==> src/rtl/cordic_phase_detector.sv <==
// cordic_phase_detector: iterative vectoring-mode CORDIC that returns the phase and uncompensated magnitude of an I/Q sample
module cordic_phase_detector #(
  parameter int ITER = 16
) (
  input  logic               clk,
  input  logic               rst,
  input  logic               tick,
  input  logic               start_i,
  input  logic signed [15:0] x_i,
  input  logic signed [15:0] y_i,
  output logic               busy_o,
  output logic               valid_o,
  output logic        [15:0] phase_o,
  output logic        [16:0] mag_o
);
  typedef enum logic [1:0] {IDLE, ROTATE, DONE} state_t;
  localparam logic [3:0] LAST = 4'(ITER - 1);
  localparam logic [15:0] ATAN [16] = '{16'd8192, 16'd4836, 16'd2555, 16'd1297,
                                        16'd651, 16'd326, 16'd163, 16'd81,
                                        16'd41, 16'd20, 16'd10, 16'd5,
                                        16'd3, 16'd1, 16'd1, 16'd0};
  state_t             r_state, w_next;
  logic signed [17:0] r_x, r_y;
  logic        [15:0] r_z;
  logic        [3:0]  r_i;
  logic               r_zero;
  logic signed [17:0] w_xe, w_ye, w_xs, w_ys;
  assign w_xe = {{2{x_i[15]}}, x_i};
  assign w_ye = {{2{y_i[15]}}, y_i};
  assign w_xs = r_x >>> r_i;
  assign w_ys = r_y >>> r_i;
  assign busy_o = r_state != IDLE;
  always_comb begin
    w_next = r_state;
    w_next = (r_state == IDLE)   ? (start_i ? ROTATE : IDLE) :
             (r_state == ROTATE) ? ((tick && r_i == LAST) ? DONE : ROTATE) : IDLE;
  end
  always_ff @(posedge clk) r_state <= rst ? IDLE : w_next;
  // Left-half-plane inputs are pre-rotated by pi so the micro-rotations only need to cover +-pi/2.
  always_ff @(posedge clk) begin
    if (rst) begin
      r_x     <= '0;
      r_y     <= '0;
      r_z     <= '0;
      r_i     <= '0;
      r_zero  <= 1'b0;
      valid_o <= 1'b0;
      phase_o <= '0;
      mag_o   <= '0;
    end else begin
      valid_o <= r_state == DONE;
      case (r_state)
        IDLE: if (start_i) begin
          r_x    <= x_i[15] ? -w_xe : w_xe;
          r_y    <= x_i[15] ? -w_ye : w_ye;
          r_z    <= x_i[15] ? 16'd32768 : 16'd0;
          r_i    <= '0;
          r_zero <= (x_i == 16'sd0) && (y_i == 16'sd0);
        end
        ROTATE: if (tick) begin
          r_x <= r_y[17] ? r_x - w_ys : r_x + w_ys;
          r_y <= r_y[17] ? r_y + w_xs : r_y - w_xs;
          r_z <= r_y[17] ? r_z - ATAN[r_i] : r_z + ATAN[r_i];
          r_i <= r_i + 4'd1;
        end
        default: begin
          phase_o <= r_zero ? 16'd0 : r_z;
          mag_o   <= r_zero ? 17'd0 : r_x[16:0];
        end
      endcase
    end
  end
endmodule

==> config.mk <==
export PLATFORM = asap7
export DESIGN_NAME = cordic_phase_detector
export DESIGN_NICKNAME = d
export VERILOG_FILES = /design/src/rtl/cordic_phase_detector.sv
export SDC_FILE = /design/constraint.sdc
export NUM_CORES = 1
export LEC_CHECK = 0
export ABC_AREA = 0
export BUFFER_PORTS_ARGS = -buffer_cell BUFx2_ASAP7_75t_R
export CAP_MARGIN = 20
export CORE_MARGIN = 1
export CORE_UTILIZATION = 60
export CORNER = BC
export CTS_CLUSTER_DIAMETER = 8
export DETAILED_ROUTE_END_ITERATION = 6
export PLACE_DENSITY = 0.8
export SYNTH_ARGS = -nofsm -noshare
export SYNTH_HDL_FRONTEND = slang
export SYNTH_SLANG_ARGS = --single-unit
==> constraint.sdc <==
# times in ps, capacitances in fF
create_clock -name clk -period 1490 [get_ports clk]
set_input_delay 149 -clock clk [delete_from_list [all_inputs] [get_ports clk]]
set_output_delay 149 -clock clk [all_outputs]
set_load 2 [all_outputs]
==> asap7_excerpts/config.mk <==
# Some lines of asap7/config.mk
# The design's config.mk overrides what is set with ?=.
export DONT_USE_CELLS          = *x1p*_ASAP7* *xp*_ASAP7*
export DONT_USE_CELLS          += SDF* ICG*
export IO_PLACER_H             ?= M4
export IO_PLACER_V             ?= M5
export PLACE_DENSITY ?= 0.60
export MIN_ROUTING_LAYER       ?= M2
export MIN_CLK_ROUTING_LAYER   ?= M4
export MAX_ROUTING_LAYER       ?= M7
==> asap7_excerpts/tech.lef <==
# Some lines of asap7/lef/asap7_tech_1x_201209.lef
LAYER M1
  TYPE ROUTING ;
  DIRECTION VERTICAL ;
  PITCH 0.036 ;
  WIDTH 0.018 ;
END M1
LAYER M2
  TYPE ROUTING ;
  DIRECTION HORIZONTAL ;
  WIDTH 0.018 ;
  PITCH 0.045 0.036 ;
END M2
LAYER M3
  TYPE ROUTING ;
  DIRECTION VERTICAL ;
  PITCH 0.036 ;
  WIDTH 0.018 ;
END M3
LAYER M4
  TYPE ROUTING ;
  DIRECTION HORIZONTAL ;
  PITCH 0.048 ;
  WIDTH 0.024 ;
END M4
LAYER M5
  TYPE ROUTING ;
  DIRECTION VERTICAL ;
  PITCH 0.048 ;
  WIDTH 0.024 ;
END M5
LAYER M6
  TYPE ROUTING ;
  DIRECTION HORIZONTAL ;
  PITCH 0.064 ;
  WIDTH 0.032 ;
END M6
LAYER M7
  TYPE ROUTING ;
  DIRECTION VERTICAL ;
  PITCH 0.064 ;
  WIDTH 0.032 ;
  TYPE ROUTING ;
  DIRECTION VERTICAL ;
END M7
# Some lines of asap7/lef/asap7sc7p5t_28_R_1x_220121a.lef
SITE asap7sc7p5t
  CLASS CORE ;
  SIZE 0.054 BY 0.270 ;
END asap7sc7p5t
==> asap7_excerpts/setRC.tcl <==
# Some lines of asap7/setRC.tcl
# kohm/um and fF/um, for estimates until the routed wires are extracted.
set_layer_rc -layer M2 -resistance 4.62311E-02 -capacitance 1.84542E-01
set_layer_rc -layer M3 -resistance 3.63251E-02 -capacitance 1.53955E-01
set_layer_rc -layer M4 -resistance 2.03083E-02 -capacitance 1.89434E-01
set_layer_rc -layer M5 -resistance 1.93005E-02 -capacitance 1.71593E-01
set_layer_rc -layer M6 -resistance 1.18619E-02 -capacitance 1.76146E-01
set_layer_rc -layer M7 -resistance 1.25311E-02 -capacitance 1.47030E-01
set_wire_rc -signal -resistance 3.23151E-02 -capacitance 1.73323E-01
set_wire_rc -clock -resistance 5.13971E-02 -capacitance 1.44549E-01
==> asap7_excerpts/cells.lib <==
/* Parts of the Liberty data used for synthesis and timing (excerpt, values as in the source).
   Cells: for some kinds of gate, the type with the most total area after synthesis (run 1). It also
   covers part of the worst setup path after layout (run 1). Delay tables are given for some arcs of
   that path. Where several tables fit an arc's edges, the slowest sets its delay; tables that set
   no delay on this path are left out. The other tables are samples, cut to their first index
   points. All files have the units and conditions of the first. Other cells, attributes and tables
   are omitted. */
/* asap7/lib/NLDM/asap7sc7p5t_AO_RVT_FF_nldm_211120.lib.gz */
library (asap7sc7p5t_AO_RVT_FF_nldm_211120) {
  delay_model : table_lookup;
  capacitive_load_unit (1,ff);
  leakage_power_unit : "1pW";
  time_unit : "1ps";
  voltage_unit : "1V";
  nom_temperature : 0;
  nom_voltage : 0.77;
  operating_conditions (PVT_0P77V_0C) {
    process : 1;
    temperature : 0;
    voltage : 0.77;
  }
  lu_table_template (delay_template_7x7_x1) {
    variable_1 : input_net_transition;
    variable_2 : total_output_net_capacitance;
  }
  cell (AO22x1_ASAP7_75t_R) {
    area : 0.13122;
    pin (Y) {
      direction : output;
      function : "(A1 * A2) + (B1 * B2)";
      max_capacitance : 46.08;
      timing () {
        related_pin : "B2";
        timing_sense : positive_unate;
        timing_type : combinational;
        when : "(!A1 * A2 * B1)";
        cell_fall (delay_template_7x7_x1) {
          index_1 ("5, 10, 20, 40, 80, 160, 320");
          index_2 ("0.72, 1.44, 2.88, 5.76, 11.52, 23.04, 46.08");
          values ( \
            "17.1951, 19.5608, 23.5305, 30.638, 44.1526, 70.8264, 124.064", \
            "18.5216, 20.8743, 24.8632, 31.9688, 45.4801, 72.1594, 125.401", \
            "21.5681, 23.885, 27.8604, 34.9775, 48.4837, 75.165, 128.404", \
            "26.3802, 28.7921, 32.8667, 40.063, 53.5545, 80.1212, 133.43", \
            "33.0654, 35.5845, 39.7483, 47.0205, 60.6437, 87.3766, 140.602", \
            "42.4837, 45.2581, 49.6322, 56.9862, 70.6097, 97.4319, 150.876", \
            "56.1954, 59.3576, 64.1689, 71.8814, 85.7208, 112.404, 165.674" \
          );
        }
      }
    }
    pin (A1) {
      direction : input;
      capacitance : 0.415121;
    }
    pin (A2) {
      direction : input;
      capacitance : 0.451093;
    }
    pin (B1) {
      direction : input;
      capacitance : 0.439486;
    }
    pin (B2) {
      direction : input;
      capacitance : 0.466129;
    }
  }
}
/* asap7/lib/NLDM/asap7sc7p5t_OA_RVT_FF_nldm_211120.lib.gz */
library (asap7sc7p5t_OA_RVT_FF_nldm_211120) {
  cell (OA21x2_ASAP7_75t_R) {
    area : 0.10206;
    leakage_power () {
      value : 118.393;
    }
    pin (Y) {
      direction : output;
      function : "(A1 * B) + (A2 * B)";
      max_capacitance : 92.16;
    }
    pin (A1) {
      direction : input;
      capacitance : 0.618357;
    }
    pin (A2) {
      direction : input;
      capacitance : 0.64849;
    }
    pin (B) {
      direction : input;
      capacitance : 0.636321;
    }
  }
}
/* asap7/lib/NLDM/asap7sc7p5t_SIMPLE_RVT_FF_nldm_211120.lib.gz */
library (asap7sc7p5t_SIMPLE_RVT_FF_nldm_250407) {
  lu_table_template (delay_template_7x7) {
    variable_1 : input_net_transition;
    variable_2 : total_output_net_capacitance;
  }
  power_lut_template (power_template_7x7) {
    variable_1 : input_transition_time;
    variable_2 : total_output_net_capacitance;
  }
  cell (AND2x2_ASAP7_75t_R) {
    area : 0.08748;
    cell_leakage_power : 91.3895;
    leakage_power () {
      value : 91.3895;
    }
    pin (Y) {
      direction : output;
      function : "(A * B)";
      max_capacitance : 92.16;
    }
    pin (A) {
      direction : input;
      capacitance : 0.565527;
    }
    pin (B) {
      direction : input;
      capacitance : 0.577011;
    }
  }
  cell (NAND2x1_ASAP7_75t_R) {
    area : 0.08748;
    cell_leakage_power : 73.0228;
    leakage_power () {
      value : 73.0228;
    }
    pin (Y) {
      direction : output;
      function : "(!A) + (!B)";
      max_capacitance : 46.08;
    }
    pin (A) {
      direction : input;
      capacitance : 1.07898;
    }
    pin (B) {
      direction : input;
      capacitance : 1.08055;
    }
  }
  cell (OR3x1_ASAP7_75t_R) {
    area : 0.08748;
    pin (Y) {
      direction : output;
      function : "(A) + (B) + (C)";
      max_capacitance : 46.08;
      timing () {
        related_pin : "B";
        timing_sense : positive_unate;
        timing_type : combinational;
        cell_fall (delay_template_7x7) {
          index_1 ("5, 10, 20, 40, 80, 160, 320");
          index_2 ("0.72, 1.44, 2.88, 5.76, 11.52, 23.04, 46.08");
          values ( \
            "19.2169, 21.7814, 26.0397, 33.4254, 47.1044, 73.8192, 127.044", \
            "20.2748, 22.8326, 27.0857, 34.4821, 48.1633, 74.8882, 128.115", \
            "22.4748, 25.0305, 29.2927, 36.6892, 50.3726, 77.0935, 130.352", \
            "25.9875, 28.6273, 33.0291, 40.5594, 54.3197, 81.0686, 134.302", \
            "31.447, 34.216, 38.7115, 46.3394, 60.2711, 87.1582, 140.417", \
            "40.3625, 43.3191, 47.9924, 55.8124, 69.782, 96.7108, 150.181", \
            "54.7927, 58.0733, 63.2417, 71.4313, 85.6963, 112.686, 165.906" \
          );
        }
      }
    }
    pin (A) {
      direction : input;
      capacitance : 0.653695;
    }
    pin (B) {
      direction : input;
      capacitance : 0.613187;
    }
    pin (C) {
      direction : input;
      capacitance : 0.646268;
    }
  }
  cell (XNOR2x2_ASAP7_75t_R) {
    area : 0.16038;
    cell_leakage_power : 154.365;
    leakage_power () {
      value : 154.365;
    }
    pin (Y) {
      direction : output;
      function : "(A * B) + (!A * !B)";
      max_capacitance : 92.16;
      internal_power () {
        related_pin : "B";
        rise_power (power_template_7x7) {
          index_1 ("5, 10");
          index_2 ("1.44, 2.88");
          values ( \
            "1.28126, 1.30148", \
            "1.26902, 1.28803" \
          );
        }
      }
    }
    pin (A) {
      direction : input;
      capacitance : 1.08224;
    }
    pin (B) {
      direction : input;
      capacitance : 1.01434;
    }
  }
}
/* asap7/lib/NLDM/asap7sc7p5t_SEQ_RVT_FF_nldm_220123.lib */
library (asap7sc7p5t_SEQ_RVT_FF_nldm_220123) {
  lu_table_template (delay_template_7x7) {
    variable_1 : input_net_transition;
    variable_2 : total_output_net_capacitance;
  }
  power_lut_template (passive_power_template_7x1) {
    variable_1 : input_transition_time;
  }
  cell (DFFHQNx1_ASAP7_75t_R) {
    area : 0.2916;
    leakage_power () {
      value : 150.698;
    }
    pin (QN) {
      direction : output;
      function : "IQN";
      max_capacitance : 46.08;
      timing () {
        related_pin : "CLK";
        timing_sense : non_unate;
        timing_type : rising_edge;
        cell_rise (delay_template_7x7) {
          index_1 ("5, 10, 20, 40, 80, 160, 320");
          index_2 ("0.72, 1.44, 2.88, 5.76, 11.52, 23.04, 46.08");
          values ( \
            "33.7549, 37.0862, 42.5329, 51.6495, 67.6078, 98.0141, 158.312", \
            "35.3278, 38.6193, 44.0722, 53.2093, 69.1807, 99.5755, 159.863", \
            "37.8917, 41.225, 46.6707, 55.7888, 71.7458, 102.15, 162.447", \
            "41.5975, 44.9369, 50.3807, 59.4977, 75.4545, 105.863, 166.15", \
            "46.4214, 49.7606, 55.2055, 64.3239, 80.2705, 110.691, 170.977", \
            "52.6827, 56.0193, 61.4665, 70.5944, 86.5556, 116.977, 177.287", \
            "60.1412, 63.481, 68.9239, 78.0464, 94.0076, 124.42, 184.711" \
          );
        }
      }
    }
    pin (CLK) {
      direction : input;
      capacitance : 0.52201;
      internal_power () {
        when : "(!D * !QN)";
        fall_power (passive_power_template_7x1) {
          index_1 ("5, 10");
          values ( \
            "0.729938, 0.724046" \
          );
        }
      }
    }
    pin (D) {
      direction : input;
      capacitance : 0.62135;
    }
    ff (IQN,IQNN) {
      clocked_on : "CLK";
      next_state : "!D";
    }
  }
}
# Word-level counts from Yosys, hierarchy flattened
# Memory sizes are Yosys's and may differ from the RTL's.
# Cells that the tools add are included.
[totals]
regBits = 93
rom_bits = 256
inputBits = 36
out_inout_bits = 35
wordCells = 64
memories = 1
[memory_table]
columns = ["memory", "depth", "word_bits", "rd", "rd_clocked_by_memory_dff", "wr", "line", "text"]
rows = [
  ["(name not given)", 16, 16, 1, 0, 0, "63", "r_z <= r_y[17] ? r_z - ATAN[r_i] : r_z + ATAN[r_i];"],
]
[op_classes]
n_addsub = 9
order_cmp = 1
eq_ne = 5
shifts = 2
mux = 26
bitwise = 1
reduce_logical = 10
[op_table]
columns = ["operator", "count"]
rows = [
  ["$mux W18", 8],
  ["$mux W16", 7],
  ["$pmux W18 S2", 2],
  ["$add A18 B18 Y18", 2],
  ["$neg A16 Y18", 2],
  ["$sshr A18 B4 Y18", 2],
  ["$sub A18 B18 Y18", 2],
  ["$logic_not A16 Y1", 2],
  ["$pmux W16 S2", 1],
  ["$mux W17", 1],
  ["$add A16 B16 Y16", 1],
  ["$sub A16 B16 Y16", 1],
  ["$mux W4", 2],
  ["$pmux W4 S2", 1],
  ["$mux W2", 3],
  ["$ge A5 B5 Y1 const B", 1],
  ["$not A4 Y5", 1],
  ["$add A4 B1 Y4 const B", 1],
  ["$eq A4 B4 Y1 const B", 1],
  ["$ne A2 B2 Y1 const B", 2],
  ["$reduce_bool A2 Y1", 2],
  ["$reduce_and A3 Y1", 1],
  ["$eq A2 B1 Y1 const B", 1],
  ["$eq A2 B2 Y1 const B", 1],
  ["5 further kinds", 6],
]

# Longest topological paths before layout
# Gate-level depths: netlist (run 1).
[logic_depth]
word_depth = 8
ltp_mapped = 23
ltp_nobuf = 20

# Worst setup path before layout (run 1)
# Ideal clock, no wire load.
[synth_timing]
kind = "register to register"
startpoint = "reg r_i[3]"
endpoint = "reg r_z[15]"
setup_ps = 15.2
arrival_ps = 538.4
t_required_ps = 1474.8
path_slack_ps = 936.4
path_stages_with_launch = 24
n_path_buf = 5
synth_period_minus_slack_ps = 553.6
cell_sequence = "DFFHQNx1 > BUFx2 > BUFx2 > BUFx2 > BUFx2 > BUFx2 > OA21x2 > OR3x1 > NAND2x1 > FAx1 > INVx1 > FAx1 > MAJx2 > MAJx2 > MAJx2 > MAJx2 > MAJx2 > MAJx2 > MAJx2 > MAJx2 > OR3x1 > OA211x2 > XNOR2x2 > OA211x2"
[synth_between]
elab_chain_len = 8
word_cells_on_any_way = 9
cone_classes = "2 x add/sub; 5 x mux; 1 x bitwise; 1 x memory"
[synth_lines]
columns = ["element", "line", "text"]
rows = [
  ["start: declaration", "25", "logic [3:0] r_i;"],
  ["start signal: assignment", "64", "r_i <= r_i + 4'd1;"],
  ["$not A4 Y5 (implied by the code) (*)", "63", ""],
  ["$mem_v2 Z16 W16 (*)", "--", ""],
  ["$mux W16 (implied by the code) (*) (2 in series)", "63", ""],
  ["$add A16 B16 Y16 / $sub A16 B16 Y16 (equally long branches)", "63", ""],
  ["$mux W16 (*)", "63", ""],
  ["$mux W16 (*)", "60", "ROTATE: if (tick) begin"],
  ["$pmux W16 S2 (*)", "52", "case (r_state)"],
  ["end signal: assignment", "56", "r_z <= x_i[15] ? 16'd32768 : 16'd0;"],
  ["end signal: assignment", "63", ""],
  ["end: declaration", "24", "logic [15:0] r_z;"],
]
# Every way passes the cells marked *; elsewhere a longest branch is shown, timed or not. The select of a mux whose other input is x is not followed.
# A chain may end at the register's enable or synchronous reset.

# Worst setup path in the final report (run 1)
[layout_timing]
startpoint = "reg r_i[2]"
endpoint = "reg r_x[16]"
[layout_between]
elab_chain_len = 5
word_cells_on_any_way = 6
cone_classes = "2 x add/sub; 1 x shift; 3 x mux"
[layout_lines]
columns = ["element", "line", "text"]
rows = [
  ["$sshr A18 B4 Y18 (*)", "31", "assign w_ys = r_y >>> r_i;"],
  ["$add A18 B18 Y18 / $sub A18 B18 Y18 (equally long branches)", "61", "r_x <= r_y[17] ? r_x - w_ys : r_x + w_ys;"],
  ["$mux W18 (*)", "61", ""],
  ["$mux W18 (*)", "60", ""],
  ["$pmux W18 S2 (*)", "52", ""],
  ["end signal: assignment", "54", "r_x <= x_i[15] ? -w_xe : w_xe;"],
  ["end signal: assignment", "61", ""],
  ["end: declaration", "23", "logic signed [17:0] r_x, r_y;"],
]
# Marks and branches as above.

# Use of the excerpt's cells after synthesis (run 1)
[synth_cell_usage]
columns = ["cell_type", "count", "area_um2"]
rows = [
  ["DFFHQNx1", 93, 27.119],
  ["XNOR2x2", 98, 15.717],
  ["OA21x2", 106, 10.818],
  ["AND2x2", 112, 9.798],
  ["NAND2x1", 111, 9.710],
  ["OR3x1", 87, 7.611],
  ["AO22x1", 10, 1.312],
  ["other types (38)", 828, 86.838],
  ["all cells", 1445, 168.924],
]

# Worst setup path after layout (run 1), arc by arc
# With extracted wires. A load is pins plus wire; the timer also models wire resistance, so a delay can differ from the table's value at that load.
[layout_path_start]
kind = "register to register"
launch_clock_arrival_ps = 51.1
[layout_arcs]
columns = ["cell_type", "arc", "edges", "input_wire_delay_ps", "in_slew_ps", "load_cap_fF", "arc_delay_ps", "out_arrival_ps"]
rows = [
  ["DFFHQNx1", "CLK -> QN", "rise -> rise", 0.0, 24.0, 34.40, 128.2, 179.3],
  ["INVx1", "A -> Y", "rise -> fall", 8.2, 222.4, 32.70, 137.2, 324.7],
  ["OA211x2", "C -> Y", "fall -> fall", 10.8, 216.2, 0.77, 76.1, 411.6],
  ["OR3x1", "B -> Y", "fall -> fall", 0.1, 15.3, 2.88, 28.1, 439.8],
  ["AO21x1", "A2 -> Y", "fall -> fall", 0.3, 21.7, 2.74, 23.2, 463.3],
  ["AO22x1", "B2 -> Y", "fall -> fall", 0.3, 20.4, 6.55, 36.6, 500.2],
  ["OR3x1", "A -> Y", "fall -> fall", 0.8, 37.6, 10.32, 50.8, 551.9],
  ["OA211x2", "A2 -> Y", "fall -> fall", 0.5, 58.3, 1.02, 35.3, 587.7],
  ["AOI221x1", "C -> Y", "fall -> rise", 0.1, 12.6, 3.57, 22.0, 609.7],
  ["MAJx2", "B -> Y", "rise -> rise", 0.4, 52.5, 1.36, 28.5, 638.7],
  ["AND5x1", "B -> Y", "rise -> rise", 0.1, 9.6, 1.19, 28.8, 667.5],
  ["AOI21x1", "A2 -> Y", "rise -> fall", 0.1, 14.7, 2.57, 11.5, 679.2],
  ["AOI21x1", "A1 -> Y", "fall -> rise", 0.3, 16.9, 4.03, 18.2, 697.7],
  ["OA21x2", "A2 -> Y", "rise -> rise", 0.7, 29.1, 2.89, 23.4, 721.8],
  ["AND5x1", "E -> Y", "rise -> rise", 0.3, 13.5, 0.72, 30.3, 752.3],
  ["OR4x1", "C -> Y", "rise -> rise", 0.1, 14.7, 0.72, 13.6, 766.0],
]
[layout_path_end]
arrival_ps = 766.1
t_required_ps = 1534.4
path_slack_ps = 768.3

==> flow_summary.json, run 1 <==
{
  "status": "complete, no violations",
  "synthSimpleGateAreaFrac_pct": 26.8,
  "m3_length_mm": 1.78,
  "wl_per_cell_um": 2.43,
  "clk-insertion-delay-late_ps": 54,
  "grt_usage_pct": 12.8,
  "drt_iter0_drc": 459,
  "async_flop_share_pct": 0,
  "gp_congestion": 0.621,
  "syn_inst": 1445,
  "grt_pass1_vias": 11900,
  "viasPerCell": 8.69,
  "n_antenna_cell": 0,
  "synth.avg_cell_area_sq_um": 0.117,
  "synth_warnings": 1,
  "postLayoutCellArea_sq_um": 173,
  "synth-main-ff-cell": "DFFHQNx1",
  "synth_top_cell_by_area": "DFFHQNx1",
  "clk_pin_slew_worst_paths_ps": 26,
  "first_pass_iters": 5,
  "layout.cells.non_filler": 1554,
  "post_synth_main_area_contributors": "DFFHQNx1 16%, XNOR2x2 9.3%, OA21x2 6.4%, AND2x2 5.8%, NAND2x1 5.7%",
  "syn-num-nets": 1485,
  "worstPathArrival_ps": 766,
  "drt-m2-wl_mm": 1.39,
  "initial_utilization_pct": 61.3,
  "start_kind": "register",
  "synth_compound_area_share_pct": 34.7,
  "clkSinkCount": 93,
  "hpwl_mm": 2.73,
  "worstSetupPathType": "reg -> reg",
  "peakVddDrop_v": 0.000735,
  "slew_headroom_pct": 19.1,
  "core_area_sq_um": 276,
  "clk_path_buf_depth": 2,
  "areaGrowthSynthToFinish_pct": 2.17,
  "ys_ff_latch": 93,
  "cts_setup_buffers": 0,
  "die_area_sq_um": 353,
  "synth_comb_area_leader": "compound AO/OA/AOI/OAI gates",
  "rsz0062_at_grt": "no",
  "synthAdderAreaFrac_pct": 3.20,
  "wl_mm": 3.77,
  "ant_nets": 0,
  "cts_hold_buffers": 0,
  "cp-end-kind": "register",
  "postPlaceCellArea_sq_um": 170,
  "ctsResizeCount": 0,
  "rows": 61,
  "ys_types": 45,
  "setup-violations-final": 0,
  "skew_ps": 5.72,
  "hold_path.class": "reg -> reg",
  "syn_area_sq_um": 169,
  "fmax_mhz": 1390,
  "path_max_fanout": 41,
  "p_per_area_mw_per_mm2": 3250,
  "io_buffers": 70,
  "worst_slew_pin_slew_ps": 259,
  "finalCritPeriodShare_pct": 48.4,
  "clockRootBuffer": "BUFx4",
  "layout-drive-gt1-share_pct": 45.0,
  "tns_ps": 0,
  "drv_cap": 0,
  "grt_max_degree": 67,
  "htreeDepth": 3,
  "cts_buffers": 9,
  "synth-xor-area-share_pct": 11.7,
  "grt_pass1_wl_mm": 5.86,
  "fp.dieH_um": 18.8,
  "place.detailed.instances": 1538,
  "hold_violations": 0,
  "tritoncts": "done",
  "fillCellCount": 1553,
  "overflow": 0,
  "drc": 0,
  "maxSlewViolCount": 0,
  "critPathRequiredTime_ps": 1534,
  "nets": 1467,
  "die_w_um": 18.8,
  "finalCriticalPeriod_ps": 722,
  "yosysSeqAreaShare_pct": 16.1,
  "synth_top_area_share_pct": 16.1,
  "cellLeakagePower_nw": 121,
  "io_pins": 71,
  "dr_wl_m4_um": 522,
  "num_vias": 13507
}
[path summary, 6_finish.rpt]
path,from,endpoint,slack [ps],cells after the start
setup / recovery,r_i[2],r_x[16],768,15
hold / removal,phase_o[9],phase_o[9],48,2
setup reg to reg,r_i[2],r_x[16],768,15
hold reg to reg,phase_o[9],phase_o[9],48,2
[cells in the mapped netlist (all sizes together) (34+ instances only)]
| master | number |
|---|---|
| AO21 | 97 |
| OR3 | 89 |
| AOI21 | 41 |
| OR2 | 38 |
| OA211 | 83 |
| MAJ | 35 |
| INV | 106 |
| OA21 | 106 |
| DFFHQN | 93 |
| NOR2 | 34 |
| AND3 | 63 |
| AND2 | 112 |
| BUF | 106 |
| XNOR2 | 98 |
| NAND2 | 111 |
[placed cells by master, fill, tap and decap left out, drive strengths merged, types with 25 or more instances in the layout]
| master | instances |
|---|---|
| XNOR2 | 98 |
| NOR2 | 34 |
| AND2 | 112 |
| OA211 | 83 |
| DFFHQN | 93 |
| BUF | 88 |
| AND3 | 63 |
| OR2 | 38 |
| OR3 | 89 |
| AO21 | 97 |
| MAJ | 35 |
| AO221 | 27 |
| INV | 109 |
| XOR2 | 25 |
| OA21 | 106 |
| AOI21 | 41 |
| NAND2 | 111 |
[power breakdown]
| part | switching [W] | total [W] | internal (W) |
|---|---|---|---|
| Clock | 0.0000393 | 0.0000675 | 0.0000282 |
| Combinational | 0.000170 | 0.000375 | 0.000205 |
| Sequential | 0.0000143 | 0.000118 | 0.000103 |
| Total | 0.000224 | 0.000561 | 0.000336 |
[sequential cells by signal (all words and copies together) (netlist names)]
signal,count
r_zero,1
r_i,4
r_x,18
phase_o,16
mag_o,17
r_y,18
r_z,16
r_state,2
valid_o,1
[worst max-delay path, cell delays in order, from the launching register on]
cell,delay [ps]
DFFHQNx1,128
INVx1,137
OA211x2,76
OR3x1,28
AO21x1,23
AO22x1,37
OR3x1,51
OA211x2,35
AOI221x1,22
MAJx2,29
AND5x1,29
AOI21x1,12
AOI21x1,18
OA21x2,23
AND5x1,30
OR4x1,14
[final cells by class]
cell class	count	area, sq um	share of cell area (%)
inverters	106	4.65	2.69
multi-input cells	1140	129	74.8
well taps	122	3.56	2.06
clock inverters	5	0.962	0.558
clock buffers	11	1.47	0.853
repair buffers	77	5.72	3.31
flip-flops and latches	93	27.2	15.7
[routing by layer]
layer,vias up,track usage (%),share of wire [%]
M2,7283,31.6,37
M6,0,0,0.053
M7,-,0,0
M1,5121,-,-
M5,3,2.04,2.0
M4,70,2.87,14
M3,1030,25.6,47
[cells by family (layout without fill, tap and decap cells)]
logic type                 count (synthesis)  after routing
xor gates and xnor gates                 123            123
DFF                                       93             93
adders and majority gates                 39             39
and+or+nand+nor                          497            497
AOI/OAI and AO/OA                        481            481
buffers and inverters                    212            199
[through the flow]
step | total power [W] | hold slack (ps) | setup slack [ps] | util (%)
after global placement | 0.000490 | 46.7 | 796 | 61.7
final | 0.000561 | 47.8 | 768 | 62.6
after floorplan | 0.000467 | 42.6 | 936 | -
after global routing | 0.000576 | 49.0 | 759 | 62.6
after CTS | 0.000558 | 48.1 | 794 | 62.6
after detailed placement | 0.000493 | 47.0 | 789 | 61.7
Power figures use the tool's default switching activity.
==> run 2, diff against run 1 <==
- ABC_AREA: 0 -> 1
- clock period: 1490 -> 700 ps (I/O delays scaled with it)
==> flow_summary.json, run 2 <==
{
  "finalCriticalPeriod_ps": 557,
  "ant_nets": 0,
  "drt-m2-wl_mm": 1.60,
  "io_pins": 71,
  "critPathRequiredTime_ps": 741,
  "synthSimpleGateAreaFrac_pct": 32.7,
  "hold_slack_ps": 48.1,
  "cp_cell_sequence": "INVx2, NAND2x1, AOI21x1, NOR2x1, NAND2x1, NOR2x1, NOR2x1, NOR2x2, NAND2x1, OAI21x1, NAND3x1, NOR2x1, INVx1, NAND2x1, XOR2x2, NOR2x1, NAND2x1, NOR2x1, NOR3x1, OAI21x1, AOI21x1",
  "overflow": 0,
  "hold_path.class": "in -> reg",
  "finalCritPeriodShare_pct": 79.6,
  "cts_buffers": 9,
  "async_flop_share_pct": 0,
  "ys_types": 43,
  "path_buf_inv": 2,
  "io_buffers": 70,
  "status": "complete, no violations",
  "cts_hold_buffers": 0,
  "clockRootBuffer": "BUFx4",
  "grt_max_degree": 53,
  "rsz0062_at_grt": "no",
  "clkSinkCount": 93,
  "peakVddDrop_v": 0.00167,
  "dr_wl_m4_um": 538,
  "internal_power_w": 0.000588,
  "grt_pass1_vias": 14530,
  "clk_path_buf_depth": 2,
  "synth_comb_area_leader": "compound AO/OA/AOI/OAI gates",
  "clk_pin_slew_worst_paths_ps": 25,
  "syn_area_sq_um": 208,
  "hold_violations": 0,
  "p_per_area_mw_per_mm2": 6040,
  "tns_ps": 0,
  "grt_usage_pct": 12.8,
  "cp-end-kind": "register",
  "cpMostUsedCell": "NOR2x1",
  "m3_usage_pct": 27.0,
  "critPathMaxStageDelay_ps": 89,
  "grtUsagem4_pct": 3.69,
  "cellLeakagePower_nw": 132,
  "clkPwrFrac_pct": 9.5,
  "drc": 0,
  "worst_slew_pin_slew_ps": 206,
  "m2_usage_pct": 28.9,
  "layout-drive-gt1-share_pct": 19.3,
  "p_sw_w": 0.000683,
  "mostFrequentLayoutCell": "INVx1",
  "fp.dieH_um": 20.6,
  "grt_pass1_wl_mm": 7.16,
  "path_max_fanout": 37,
  "drt_iter0_drc": 285,
  "drv_cap": 0,
  "die_w_um": 20.6,
  "nets": 1993,
  "yosysSeqAreaShare_pct": 13.0,
  "gp_congestion": 0.629,
  "place.detailed.instances": 2078,
  "skew_ps": 6.07,
  "slew_headroom_pct": 35.5,
  "hpwl_mm": 3.62,
  "viasPerCell": 7.61,
  "slowest_stage": "INVx2",
  "reg_top3": "r_x: 18 flops, r_y: 18 flops, mag_o: 17 flops",
  "p_comb_share_pct": 71.0,
  "die_area_sq_um": 425,
  "syn_inst": 1960,
  "rows": 68,
  "synth.avg_cell_area_sq_um": 0.106,
  "synth_warnings": 1,
  "worstPathArrival_ps": 599,
  "num_vias": 15945,
  "maxSlewViolCount": 0,
  "post_synth_main_area_contributors": "OAI21x1 13%, DFFHQNx1 13%, AOI21x1 13%, NAND2x1 9.8%, NOR2x1 9.7%",
  "synthAdderAreaFrac_pct": 0.582,
  "clk-insertion-delay-late_ps": 56,
  "synth-xor-area-share_pct": 4.56,
  "htreeDepth": 3,
  "areaGrowthSynthToFinish_pct": 1.33,
  "synth_top_area_share_pct": 13.2,
  "n_antenna_cell": 0,
  "fmax_mhz": 1790,
  "cts_setup_buffers": 0,
  "syn-num-nets": 2000,
  "synth_top_cell_by_area": "OAI21x1",
  "wl_mm": 4.47,
  "initial_utilization_pct": 60.9,
  "ys_ff_latch": 93,
  "p_sw_share_pct": 53.7,
  "ctsResizeCount": 0,
  "tritoncts": "done",
  "wl_per_cell_um": 2.13,
  "synth-main-ff-cell": "DFFHQNx1",
  "grt.busiest_layer": "M2",
  "synth_most_common_cell": "INVx1",
  "synthTopCellsByCount": "287 x INVx1, 236 x OAI21x1, 232 x NAND2x1, 230 x NOR2x1, 226 x AOI21x1",
  "core_area_sq_um": 341,
  "final_cell_mix": "287 x INVx1, 236 x OAI21x1, 232 x NAND2x1, 229 x NOR2x1, 226 x AOI21x1",
  "first_pass_iters": 4,
  "setup-violations-final": 0,
  "synth_compound_area_share_pct": 38.2,
  "critical_path.top_delay_family": "simple AND/OR/NAND/NOR gates",
  "worstSetupPathType": "reg -> reg",
  "m3_length_mm": 2.26,
  "start_kind": "register",
  "layout.cells.non_filler": 2094,
  "seq_power_share_pct": 19.6
}
[run 2: cells by family (layout without fill, tap and decap cells)]
| kind of cell | count (synthesis) | count (layout) |
|---|---|---|
| AOI/OAI and AO/OA | 701 | 701 |
| xor gates and xnor gates | 59 | 59 |
| adders and majority gates | 7 | 7 |
| buffers and inverters | 400 | 398 |
| DFF | 93 | 93 |
| and+or+nand+nor | 700 | 700 |
[run 2: path summary, 6_finish.rpt]
check | from | slack (ps) | endpoint | cells after the start
worst max-delay path | r_i[1] | 143 | r_x[16] | 21
worst min-delay path | y_i[4] | 48 | r_y[4] | 4
worst max register to register | r_i[1] | 143 | r_x[16] | 21
worst min register to register | r_x[0] | 50 | r_x[0] | 1
[run 2: final cells by class]
class,count,area (sq um)
clock buffers,10,0.991
clock inverters,6,0.787
fillers,1867,130
inverters,299,13.3
multi-input cells,1467,158
flip-flops and latches,93,27.2
well taps,136,3.97
repair buffers,83,6.30
[run 2: power by group through the flow]
| stage | combinational [W] | clock, W | sequential (W) |
|---|---|---|---|
| floorplan | 0.000840 | 0 | 0.000239 |
| global placement | 0.000883 | 0 | 0.000256 |
| detailed placement | 0.000895 | 0 | 0.000257 |
| CTS | 0.000897 | 0.000122 | 0.000249 |
| global route | 0.000938 | 0.000127 | 0.000250 |
| finish | 0.000902 | 0.000120 | 0.000249 |
[run 2: layer usage]
metal / vias to the layer above / share of wire [%]
M4: 83 / 12
M1: 6361 / -
M2: 8595 / 36
M7: - / 0
M5: 4 / 1.6
M3: 902 / 51
M6: 0 / 0.045
[run 2: stage by stage]
| stage | utilization [%] | total power (W) | instance area (sq um) | setup slack, ps |
|---|---|---|---|---|
| final | 61.8 | 0.00127 | 211 | 143 |
| after global routing | 61.8 | 0.00132 | 211 | 132 |
| after CTS | 61.8 | 0.00127 | 211 | 155 |
| after detailed placement | 61.2 | 0.00115 | 209 | 153 |
| after global placement | 61.2 | 0.00114 | 209 | 163 |
| after floorplan | - | 0.00108 | 208 | 267 |
[run 2: worst register-to-register path, stage delays in order, from the launching register on]
cell	delay, ps
DFFHQNx2	77
INVx2	93
NAND2x1	55
AOI21x1	26
NOR2x1	12
NAND2x1	11
NOR2x1	9
NOR2x1	18
NOR2x2	17
NAND2x1	17
OAI21x1	22
NAND3x1	38
NOR2x1	12
INVx1	13
NAND2x1	12
XOR2x2	32
NOR2x1	15
NAND2x1	17
NOR2x1	16
NOR3x1	13
OAI21x1	8
AOI21x1	11
==> run 3, diff against run 2 <==
- CORE_UTILIZATION: 60 -> 58
- PLACE_DENSITY: 0.8 -> 0.81
- clock period: 700 -> 480 ps (I/O delays scaled with it)
==> flow_summary.json, run 3 (synthesis gave the netlist of run 2 again) <==
{
  "wl_per_cell_um": 2.18,
  "io_buffers": 70,
  "place.detailed.instances": 2096,
  "clkPwrFrac_pct": 10.7,
  "hold_violations": 0,
  "setup-violations-final": 0,
  "hold_path.class": "in -> reg",
  "grt_pass1_wl_mm": 7.33,
  "clk-insertion-delay-late_ps": 54,
  "areaGrowthSynthToFinish_pct": 2.43,
  "final_cell_mix": "287 x INVx1, 236 x OAI21x1, 232 x NAND2x1, 230 x NOR2x1, 226 x AOI21x1",
  "p_sw_share_pct": 53.0,
  "grt_usage_pct": 12.9,
  "worst_slew_pin_slew_ps": 189,
  "overflow": 0,
  "n_antenna_cell": 0,
  "worstSetupPathType": "reg -> reg",
  "cts_hold_buffers": 0,
  "p_sw_w": 0.000998,
  "maxSlewViolCount": 0,
  "fin_util_pct": 60.5,
  "die_w_um": 20.9,
  "cp-end-kind": "register",
  "r2r_slack_ps": 1,
  "finalCriticalPeriod_ps": 479,
  "viasPerCell": 7.67,
  "hpwl_mm": 3.72,
  "drt_iter0_drc": 266,
  "gp_congestion": 0.651,
  "layout-drive-gt1-share_pct": 19.9,
  "rows": 69,
  "path_max_fanout": 45,
  "die_area_sq_um": 438,
  "rsz0062_at_grt": "no",
  "tns_ps": 0,
  "cts_setup_buffers": 0,
  "peakVddDrop_v": 0.00246,
  "fp.dieH_um": 20.9,
  "ant_nets": 0,
  "io_pins": 71,
  "seq_power_share_pct": 19.0,
  "slew_headroom_pct": 41.0,
  "grt_pass1_vias": 14867,
  "finalCritPeriodShare_pct": 99.7,
  "cts_buffers": 9,
  "clockRootBuffer": "BUFx4",
  "cellLeakagePower_nw": 135,
  "htreeDepth": 3,
  "drc": 0,
  "clk_pin_slew_worst_paths_ps": 23,
  "clkSinkCount": 93,
  "mostFrequentLayoutCell": "INVx1",
  "skew_ps": 5.17,
  "start_kind": "register",
  "first_pass_iters": 4,
  "fmax_mhz": 2090,
  "drv_cap": 0,
  "initial_utilization_pct": 59.0,
  "critPathRequiredTime_ps": 523,
  "nets": 2009,
  "grt_max_degree": 52,
  "reg_top3": "r_x: 18 flops, r_y: 18 flops, mag_o: 17 flops",
  "num_vias": 16203,
  "ctsResizeCount": 0,
  "p_per_area_mw_per_mm2": 8840,
  "clk_path_buf_depth": 2,
  "finalPower_w": 0.00188,
  "core_area_sq_um": 352,
  "p_comb_share_pct": 70.3,
  "wl_mm": 4.61,
  "hold_slack_ps": 21.6,
  "tritoncts": "done",
  "internal_power_w": 0.000885,
  "status": "complete, no violations",
  "layout.cells.non_filler": 2112,
  "worstPathArrival_ps": 522
}
run 3: changes by cell type in the layout (fill, tap and decap cells not counted), moves of 2 or more:
cell	before	now
BUFx3	12	18
BUFx6f	1	11
BUFx12	0	2
INVx3	3	1
run 3: through the flow:
step / setup slack (ps) / instance area (sq um)
after global routing: 3.17 / 213
after CTS: 32.8 / 213
after detailed placement: 33.6 / 211
after global placement: 39.1 / 211
after floorplan: 47.2 / 208
final: 1.25 / 213
run 3: power by group through the flow:
stage	registers (W)	logic [W]	clock network [W]
2_1_floorplan	0.000349	0.00122	0
3_3_place_gp	0.000369	0.00129	0
3_5_place_dp	0.000370	0.00131	0
4_1_cts	0.000358	0.00132	0.000203
5_1_grt	0.000360	0.00137	0.000212
6_report	0.000358	0.00132	0.000201
run 3: per-layer routing:
layer,vias to the layer above,share of wire [%],wire length (um),global-route usage (%)
M7,-,0,0,0
M6,0,0,0,0
M5,0,1.5,71,2.00
M4,74,12,573,3.81
M3,930,51,2340,27.5
M2,8806,35,1620,29.1
M1,6393,-,-,-
run 3: layout make-up:
class	instances	area [sq um]
Tap cell	138	4.02
Clock buffer	13	1.57
Multi-Input combinational cell	1467	158
Inverter	299	13.3
Fill cell	1953	139
Sequential cell	93	27.2
Timing Repair Buffer	99	8.28
Clock inverter	3	0.525
run 3: worst paths after layout:
path	startpoint	end	cells after the start
min reg2reg	r_state[0]	valid_o	1
max reg2reg	r_i[2]	r_x[14]	23
max	r_i[2]	r_x[14]	23
min	tick	r_state[0]	3
run 3: worst max-delay path, cell delays in order, from the launching register on:
cell and delay, ps:
DFFHQNx2 55, BUFx6f 25, NAND2x1 48, AOI21x1 20
NOR2x1 11, NAND2x1 8, NOR2x1 8, NOR2x1 17
NOR2x2 14, NAND2x1 13, OAI21x1 27, XNOR2x2 33
NOR2x1 13, INVx1 8, AND2x2 20, NAND2x1 15
INVx1 12, NAND2x1 12, NAND2x1 13, AOI21x1 14
INVx1 9, NAND2x1 9, NAND2x1 8, AOI21x1 9
